--- src/rtl/wf_btn_pkg.sv ---
`default_nettype none
// ============================================================================
// Module   : wf_btn_pkg
// Brief    : Shared debounce state encodings, default timing and helpers for
//            the waveform push-button conditioner.
// Revision : 1.0 - initial release
// ============================================================================
package wf_btn_pkg;

  // Per-channel debounce state: bit 1 is the accepted level, bit 0 marks a
  // pending change that is still being qualified.
  typedef enum logic [1:0] {
    RELEASED     = 2'b00,
    PRESS_WAIT   = 2'b01,
    PRESSED      = 2'b10,
    RELEASE_WAIT = 2'b11
  } btn_state_e;

  // Defaults assume a 25 MHz system clock.
  localparam int DEFAULT_NUM_BTNS        = 3;
  localparam int DEFAULT_DEBOUNCE_CYCLES = 250000;    // 10 ms
  localparam int DEFAULT_REPEAT_DELAY    = 12500000;  // 500 ms
  localparam int DEFAULT_REPEAT_PERIOD   = 2500000;   // 100 ms

  // Width of a counter that must hold values 0 .. n-1 (at least one bit).
  function automatic int cnt_width(input int n);
    return (n < 2) ? 1 : $clog2(n);
  endfunction

endpackage : wf_btn_pkg
`default_nettype wire

--- src/rtl/wf_debounce_channel.sv ---
`default_nettype none
// ============================================================================
// Module   : wf_debounce_channel
// Brief    : One button channel: two-flop synchroniser, debounce counter and
//            state, press request, plus an optional hold/auto-repeat counter.
//            Optional feature macro: WF_BTN_AUTOREPEAT_EN
// Revision : 1.0 - initial release
// ============================================================================
module wf_debounce_channel
  import wf_btn_pkg::*;
#(
  parameter int DEBOUNCE_CYCLES = DEFAULT_DEBOUNCE_CYCLES,
  parameter int REPEAT_DELAY    = DEFAULT_REPEAT_DELAY,
  parameter int REPEAT_PERIOD   = DEFAULT_REPEAT_PERIOD
) (
  input  logic clk_i,
  input  logic rst_ni,
  input  logic btn_raw_i,
  output logic level_o,
  output logic req_o
);

  localparam int                C_CNT_W    = cnt_width(DEBOUNCE_CYCLES);
  localparam logic [C_CNT_W-1:0] C_CNT_LAST = C_CNT_W'(DEBOUNCE_CYCLES - 1);

  // Reject timing values the counters cannot represent.
  if (DEBOUNCE_CYCLES < 2 || REPEAT_DELAY < 1 || REPEAT_PERIOD < 1) begin : g_param_check
    $error("wf_debounce_channel: illegal timing parameters");
  end

  logic               sync1_q, sync2_q;
  btn_state_e         state_q, state_d;
  logic [C_CNT_W-1:0] cnt_q, cnt_d;
  logic               w_level, w_mismatch, w_done, w_press_req;

  // Two-flop synchroniser for the asynchronous raw input.
  always_ff @(posedge clk_i or negedge rst_ni) begin
    if (!rst_ni) begin
      sync1_q <= 1'b0;
      sync2_q <= 1'b0;
    end else begin
      sync1_q <= btn_raw_i;
      sync2_q <= sync1_q;
    end
  end

  assign w_level     = (state_q == PRESSED) || (state_q == RELEASE_WAIT);
  assign w_mismatch  = sync2_q ^ w_level;
  // Level flips on the edge after the counter has seen enough stable cycles.
  assign w_done      = w_mismatch && (cnt_q == C_CNT_LAST);
  assign w_press_req = w_done && !w_level;

  // Debounce state and counter registers.
  always_ff @(posedge clk_i or negedge rst_ni) begin
    if (!rst_ni) begin
      state_q <= RELEASED;
      cnt_q   <= '0;
    end else begin
      state_q <= state_d;
      cnt_q   <= cnt_d;
    end
  end

  // Next state: any return to the accepted level restarts qualification.
  always_comb begin
    state_d = state_q;
    cnt_d   = (w_mismatch && !w_done) ? cnt_q + 1'b1 : '0;
    case (state_q)
      RELEASED:     if (w_mismatch) state_d = w_done ? PRESSED : PRESS_WAIT;
      PRESS_WAIT:   if (!w_mismatch) state_d = RELEASED;
                    else if (w_done) state_d = PRESSED;
      PRESSED:      if (w_mismatch) state_d = w_done ? RELEASED : RELEASE_WAIT;
      RELEASE_WAIT: if (!w_mismatch) state_d = PRESSED;
                    else if (w_done) state_d = RELEASED;
      default:      state_d = RELEASED;
    endcase
  end

  assign level_o = w_level;

`ifdef WF_BTN_AUTOREPEAT_EN
  localparam int C_HOLD_W =
    cnt_width((REPEAT_DELAY > REPEAT_PERIOD) ? REPEAT_DELAY : REPEAT_PERIOD);
  localparam logic [C_HOLD_W-1:0] C_DELAY_LAST  = C_HOLD_W'(REPEAT_DELAY - 1);
  localparam logic [C_HOLD_W-1:0] C_PERIOD_LAST = C_HOLD_W'(REPEAT_PERIOD - 1);

  logic [C_HOLD_W-1:0] hold_q, hold_d;
  logic                rpt_q, rpt_d;
  logic                w_rpt_req;

  // Hold counter and first-repeat-done flag.
  always_ff @(posedge clk_i or negedge rst_ni) begin
    if (!rst_ni) begin
      hold_q <= '0;
      rpt_q  <= 1'b0;
    end else begin
      hold_q <= hold_d;
      rpt_q  <= rpt_d;
    end
  end

  // Count from the press; first repeat after the delay, then every period.
  always_comb begin
    hold_d    = hold_q + 1'b1;
    rpt_d     = rpt_q;
    w_rpt_req = 1'b0;
    if (!w_level || w_done) begin
      // Not held, or a release is being accepted this edge.
      hold_d = '0;
      rpt_d  = 1'b0;
    end else if ((!rpt_q && hold_q == C_DELAY_LAST) ||
                 ( rpt_q && hold_q == C_PERIOD_LAST)) begin
      w_rpt_req = 1'b1;
      hold_d    = '0;
      rpt_d     = 1'b1;
    end
  end

  assign req_o = w_press_req | w_rpt_req;
`else
  assign req_o = w_press_req;
`endif

endmodule : wf_debounce_channel
`default_nettype wire

--- src/rtl/wf_button_conditioner.sv ---
`default_nettype none
// ============================================================================
// Module   : wf_button_conditioner
// Brief    : Synchronises and debounces the board push-buttons and emits a
//            one-hot single-cycle press pulse (lowest index wins, others are
//            dropped and flagged) plus debounced levels.
//            Optional feature macro: WF_BTN_AUTOREPEAT_EN (hold auto-repeat)
// Revision : 1.0 - initial release
// ============================================================================
module wf_button_conditioner
  import wf_btn_pkg::*;
#(
  parameter int NUM_BTNS        = DEFAULT_NUM_BTNS,
  parameter int DEBOUNCE_CYCLES = DEFAULT_DEBOUNCE_CYCLES,
  parameter int REPEAT_DELAY    = DEFAULT_REPEAT_DELAY,
  parameter int REPEAT_PERIOD   = DEFAULT_REPEAT_PERIOD
) (
  input  logic                clk,
  input  logic                rst,          // asynchronous, active low
  input  logic [NUM_BTNS-1:0] btn_raw,
  output logic [NUM_BTNS-1:0] btn_level,
  output logic [NUM_BTNS-1:0] btn_pulse,
  output logic                btn_dropped
);

  logic [NUM_BTNS-1:0] w_req;
  logic [NUM_BTNS-1:0] pulse_d, pulse_q;
  logic                dropped_d, dropped_q;

  for (genvar gi = 0; gi < NUM_BTNS; gi++) begin : g_chan
    wf_debounce_channel #(
      .DEBOUNCE_CYCLES (DEBOUNCE_CYCLES),
      .REPEAT_DELAY    (REPEAT_DELAY),
      .REPEAT_PERIOD   (REPEAT_PERIOD)
    ) u_chan (
      .clk_i     (clk),
      .rst_ni    (rst),
      .btn_raw_i (btn_raw[gi]),
      .level_o   (btn_level[gi]),
      .req_o     (w_req[gi])
    );
  end

  // Lowest-index request wins; the rest are discarded, not deferred.
  always_comb begin
    pulse_d = '0;
    for (int i = NUM_BTNS - 1; i >= 0; i--) begin
      if (w_req[i]) begin
        pulse_d    = '0;
        pulse_d[i] = 1'b1;
      end
    end
    dropped_d = |(w_req & ~pulse_d);
  end

  // Output registers, updated on the same edge as the debounced levels.
  always_ff @(posedge clk or negedge rst) begin
    if (!rst) begin
      pulse_q   <= '0;
      dropped_q <= 1'b0;
    end else begin
      pulse_q   <= pulse_d;
      dropped_q <= dropped_d;
    end
  end

  assign btn_pulse   = pulse_q;
  assign btn_dropped = dropped_q;

endmodule : wf_button_conditioner
`default_nettype wire

--- config.mk ---
export PLATFORM = ihp-sg13g2
export DESIGN_NAME = wf_button_conditioner
export DESIGN_NICKNAME = d
export VERILOG_FILES = /design/src/rtl/wf_btn_pkg.sv /design/src/rtl/wf_debounce_channel.sv /design/src/rtl/wf_button_conditioner.sv
export SDC_FILE = /design/constraint.sdc
export NUM_CORES = 1
export LEC_CHECK = 0
export ABC_AREA = 1
export BUFFER_PORTS_ARGS = -buffer_cell sg13g2_buf_1
export CAP_MARGIN = 10
export CORE_UTILIZATION = 47
export DETAILED_ROUTE_END_ITERATION = 10
export PLACE_DENSITY = 0.66
export SLEW_MARGIN = 20
export SYNTH_ARGS = -nofsm -noshare
export SYNTH_HDL_FRONTEND = slang
export SYNTH_SLANG_ARGS = --single-unit
--- constraint.sdc ---
create_clock -name clk -period 1.6 [get_ports clk]
set_input_delay 0.08 -clock clk [delete_from_list [all_inputs] [get_ports clk]]
set_output_delay 0.08 -clock clk [all_outputs]
set_load 0.1 [all_outputs]
# After elaboration in Yosys (flattened, before gate mapping)
# Cells that the tools add are included.
# totals
ff_bits,70
latchBits,0
ramBits,0
rom_bits,0
output_inout_bits,7
word_cells,104
mem_count,0
# op_classes
addsub,3
n_mul,0
div_mod_pow,0
order_cmp,0
n_eq_ne,24
shifts,0
mux,33
bitwise_logic,5
n_reduce_logical,25
# op_table
cell,count
adder 18 x 1 -> 18 bit (second input constant),3
== test 18 bit (second input constant),3
2-to-1 mux 18 bit,3
2-to-1 mux 2 bit,24
one-hot mux 2 bit (4 select lines),3
inequality test 3 bit (second input constant),6
== test 2 bit (second input constant),6
inequality test 2 x 1 -> 1 bit (second input constant),6
AND reduction 4 bit,3
logical AND 1 bit,9
2-to-1 mux 3 bit,3
== test 2 x 1 -> 1 bit (second input constant),3
zero test 1 bit,6
zero test 2 bit,3
AND 3 bit,1
logical OR 1 bit,3
NOT 3 bit,1
OR reduction 3 bit,1
XOR 1 bit,3

# Longest topological paths before layout
# logic_depth
word_depth,11
depth_mapped,13

# Hierarchy
# A second synthesis with hierarchy kept.
# unflattened
cells_unflattened,329
hier_area_um2,5519.4
# modules_own_cells
mod,n_inst,cells_each,area_each_um2
wf_debounce_channel at g_chan[1].u_chan ...,2,104,1734.6
wf_debounce_channel at g_chan[0].u_chan,1,109,1776.3
wf_button_conditioner,1,12,274.0

# Worst setup path before layout
# No wires, ideal clock.
# synth_timing
kind,reg-to-reg
from,register g_chan[0].u_chan.cnt_q[2]
to,register g_chan[0].u_chan.cnt_q[17]
arrival_time_ps,1324
t_required_ps,1481
slack_ps,157
stages_incl_launch_ff,10
path_cell_list,dfrbpq_1 > inv_8 > nor3_2 > nand4_1 > nor3_2 > nand4_1 > nor3_2 > nand3_1 > nand2b_2 > nor2b_2
# synth_via
elab_chain_cells,5
elab_cells_between_ends,6
# synth_lines
element,line,text
from (decl),wf_debounce_channel.sv:33,"logic [C_CNT_W-1:0] cnt_q, cnt_d;"
from (signal assigned),wf_debounce_channel.sv:60,cnt_q <= cnt_d;
branches (longest 4 deep; another with adder 18 x 1 -> 18 bit),n/a,
2-to-1 mux 18 bit (*),wf_debounce_channel.sv:67,cnt_d = (w_mismatch && !w_done) ? cnt_q + 1'b1 : '0;
via g_chan[0].u_chan.cnt_d[17],wf_debounce_channel.sv:33,
# Mark *: on every way through the listed nets, which the timed path passes.
# A chain may end at the register's enable or synchronous reset.

# Worst setup path in the final report
# layout_timing
from,register g_chan[1].u_chan.cnt_q[0]
to,register g_chan[1].u_chan.cnt_q[17]
# layout_via
elab_chain_cells,5
elab_cells_between_ends,6
# layout_lines
element,line
from (decl),wf_debounce_channel.sv:33
from (signal assigned),wf_debounce_channel.sv:60
branches (longest 4 deep; another with adder 18 x 1 -> 18 bit),n/a
2-to-1 mux 18 bit (*),wf_debounce_channel.sv:67
via g_chan[1].u_chan.cnt_d[17],wf_debounce_channel.sv:33
# Marked as above.

==> impl_metrics.json <==
{
  "cp.arrival_ns": 1.81,
  "io_buffer_count": 11,
  "setup_tns_ns": -0.00547,
  "dp_cells": 346,
  "violations": "fanout limit, setup timing",
  "path_class": "flip-flop to flip-flop",
  "core_mm2": 0.0113,
  "pin_count": 12,
  "p_per_area_mw_per_mm2": 572,
  "multi_input_area_mm2": 0.00183,
  "first_iter_violations": 86,
  "finalNonFillerCells": 402,
  "synth.distinct_cells": 23,
  "row_count": 28,
  "nets": 396,
  "maxSlewHeadroom_pct": 83.1,
  "clock_latency_ns": 0.33,
  "crit_path_cell_trace": "nand2_2 -> nor2b_2 -> nand2_2 -> nor2b_2 -> nand3_1 -> nor2b_2 -> nand2_2 -> nor2b_2 -> nand3_1 -> nor3_2 -> buf_2 -> nand3_1 -> a21oi_1",
  "numCtsBuffers": 17,
  "ys_seq_area_share_pct": 60.7,
  "finalClockSkew_ns": 0.00493,
  "antenna_left": 0,
  "switchingPower_w": 0.000525,
  "rsz0062_at_grt": "yes",
  "gr-usage-metal2_pct": 13.5,
  "clockBufferDepth": 2,
  "crit_slowest_cell": "dfrbpq_2",
  "crit_fanout": 4,
  "syn2layout_area_growth_pct": 16.9,
  "synth_top_area_share_pct": 60.7,
  "gp_congestion": 0.463,
  "vdd_drop_max_mv": 3.62,
  "drive_above_1_share_pct": 11.7,
  "grt_pass1_vias": 2188,
  "avgViaCountPerCell": 5.54,
  "wire_per_inst_um": 18.8,
  "first_pass_iters": 4,
  "htreeDepth": 4,
  "cellLeakagePower_nw": 342,
  "p_comb_share_pct": 1.9,
  "drv_fanout": 1,
  "die_h_um": 142,
  "final_common_cell": "dfrbpq_1",
  "finalHoldViolations": 0,
  "antenna_cells": 0,
  "required_ns": 1.81,
  "swShare_pct": 14.5,
  "grt.busiest_layer": "Metal2",
  "via_count": 2226,
  "routed_wl_mm": 7.57,
  "tap_cells": 0,
  "fin_crit_ns": 1.61,
  "grtUsageTotal_pct": 5.48,
  "final_cell_area_mm2": 0.00632,
  "p_seq_share_pct": 63.5,
  "crit_top_cell": "nor2b_2",
  "grt.overflow.total": 0,
  "finalCritPeriodShare_pct": 100,
  "critPathLaunchType": "flip-flop",
  "syn_avg_cell_area_um2": 16.9,
  "clockPowerShare_pct": 34.6,
  "timing.fmax_mhz": 623,
  "maxCapViolations": 0,
  "yosys_warnings": 1,
  "worst_slew_pin_slew_ns": 0.425,
  "final_cell_mix": "dfrbpq_1 (63), inv_1 (59), nor2_1 (58)",
  "setup_slack_ns": -0.00547,
  "p_int_w": 0.00309,
  "place_area_mm2": 0.00561,
  "ys_seq_elements": 67,
  "worstSetupEndpointType": "flip-flop",
  "fill_cells": 608,
  "grt_pass1_wl_mm": 12.2,
  "die_x_um": 142,
  "seq_area_mm2": 0.00329,
  "maxSlewViolCount": 0,
  "drcViolationCount": 0,
  "synth_nets": 325,
  "syn-cell-area_mm2": 0.00541,
  "synth_area_leader_cell": "dfrbpq_1",
  "ys.flop_type": "dfrbpq_1",
  "status": "complete, but fails checks",
  "metal3_usage_pct": 8.96,
  "start_util_pct": 48.0,
  "clk_pin_slew_ns": 0.03,
  "synthCells": 320,
  "synthTopCellsByArea": "dfrbpq_1 (61%), nor2_1 (7.8%), nor3_1 (7.0%), inv_1 (4.6%), nand2_1 (3.5%)",
  "cp_slowest_stage_delay_ns": 0.19,
  "finalSetupViolCount": 1,
  "grt_max_degree": 17,
  "die-area_mm2": 0.0202,
  "antenna_found_initial": 0,
  "cts_tree": "built",
  "clock_sinks": 67,
  "root_buffer": "buf_4",
  "use_metal4_pct": 0,
  "hold_class": "input pin to asynchronous set/reset pin",
  "hpwlAfterDp_mm": 5.36
}
## critical path, delay by kind of cell (launching register included)
family	cells	cell delay, ns
AOI/OAI and AO/OA	1	0.07
buffers and inverters	1	0.13
DFF	1	0.19
and+or+nand+nor	11	1.08
## worst paths after layout
path,start,end,slack (ns),depth (start not counted)
worst max-delay path,g_chan[1].u_chan.cnt_q[0],g_chan[1].u_chan.cnt_q[17],-0.005,13
worst min-delay path,rst,g_chan[2].u_chan.cnt_q[12],0.04,1
worst max register to register,g_chan[1].u_chan.cnt_q[0],g_chan[1].u_chan.cnt_q[17],-0.005,13
worst min register to register,g_chan[2].u_chan.sync1_q,g_chan[2].u_chan.sync2_q,0.19,0
max in group asynchronous,rst,g_chan[0].u_chan.cnt_q[1],1.04,3
min in group clk,g_chan[2].u_chan.sync1_q,g_chan[2].u_chan.sync2_q,0.19,0
## registers in the layout, indices dropped and copies added, names as in the netlist
register	cells
g_chan.u_chan.cnt_q	54
btn_pulse	3
g_chan.u_chan.state_q	3
g_chan.u_chan.sync1_q	3
g_chan.u_chan.sync2_q	3
btn_dropped	1
## per-layer routing
layer	share of wire (%)	wire [µm]
Metal5	0	0
Metal4	0.95	72
Metal3	43	3260
Metal2	56	4240
## final cells by class
| type | instances | share of cell area [%] |
|---|---|---|
| Clock inverter | 13 | 1.12 |
| Inverter | 48 | 4.36 |
| Timing Repair Buffer | 58 | 7.41 |
| Multi-Input combinational cell | 199 | 28.9 |
| Clock buffer | 17 | 6.20 |
| Sequential cell | 67 | 52.0 |
## kinds of logic (layout without fill, tap and decap cells)
logic type                after synthesis  after routing  share of synthesized area [%]
and+or+nand+nor                       187            187                           30.9
DFF                                    67             67                           60.7
buffers and inverters                  54            136                           5.90
AOI/OAI and AO/OA                       9              9                           1.71
xor gates and xnor gates                3              3                          0.805
## stage by stage
step | setup WS [ns] | power [W] | utilization, % | hold WS, ns
finish | -0.00547 | 0.00361 | 56.0 | 0.0408
CTS | 0.0256 | 0.00364 | 54.3 | 0.0452
floorplan | 0.157 | 0.00234 | - | 0.112
global route | -0.118 | 0.00373 | 56.0 | 0.0440
global placement | 0.110 | 0.00238 | 49.8 | 0.165
detailed placement | 0.0329 | 0.00238 | 49.8 | 0.164
## cell usage after synthesis (all sizes together), types with 3 or more instances
| library cell | n |
|---|---|
| a21o | 3 |
| a21oi | 3 |
| buf | 6 |
| dfrbpq | 67 |
| inv | 48 |
| nand2 | 30 |
| nand3 | 7 |
| nand4 | 10 |
| nor2 | 58 |
| nor2b | 19 |
| nor3 | 49 |
| nor4 | 9 |
| o21ai | 3 |
| xnor2 | 3 |
## power by group through the flow
| stage | clock [W] | sequential [W] | combinational [W] |
|---|---|---|---|
| CTS | 0.00127 | 0.00229 | 0.0000693 |
| floorplan | 0 | 0.00231 | 0.0000271 |
| detailed placement | 0 | 0.00231 | 0.0000649 |
| global route | 0.00135 | 0.00229 | 0.0000797 |
| finish | 0.00125 | 0.00229 | 0.0000704 |
| global placement | 0 | 0.00231 | 0.0000633 |
## what timing repair did
action	in CTS	in global routing
setup endpoints to repair	0	9
setup buffers	0	23
endpoints found under the hold margin	3	0
hold buffers	3	0
resized for setup	0	7
(Power assumes the default switching activity.)
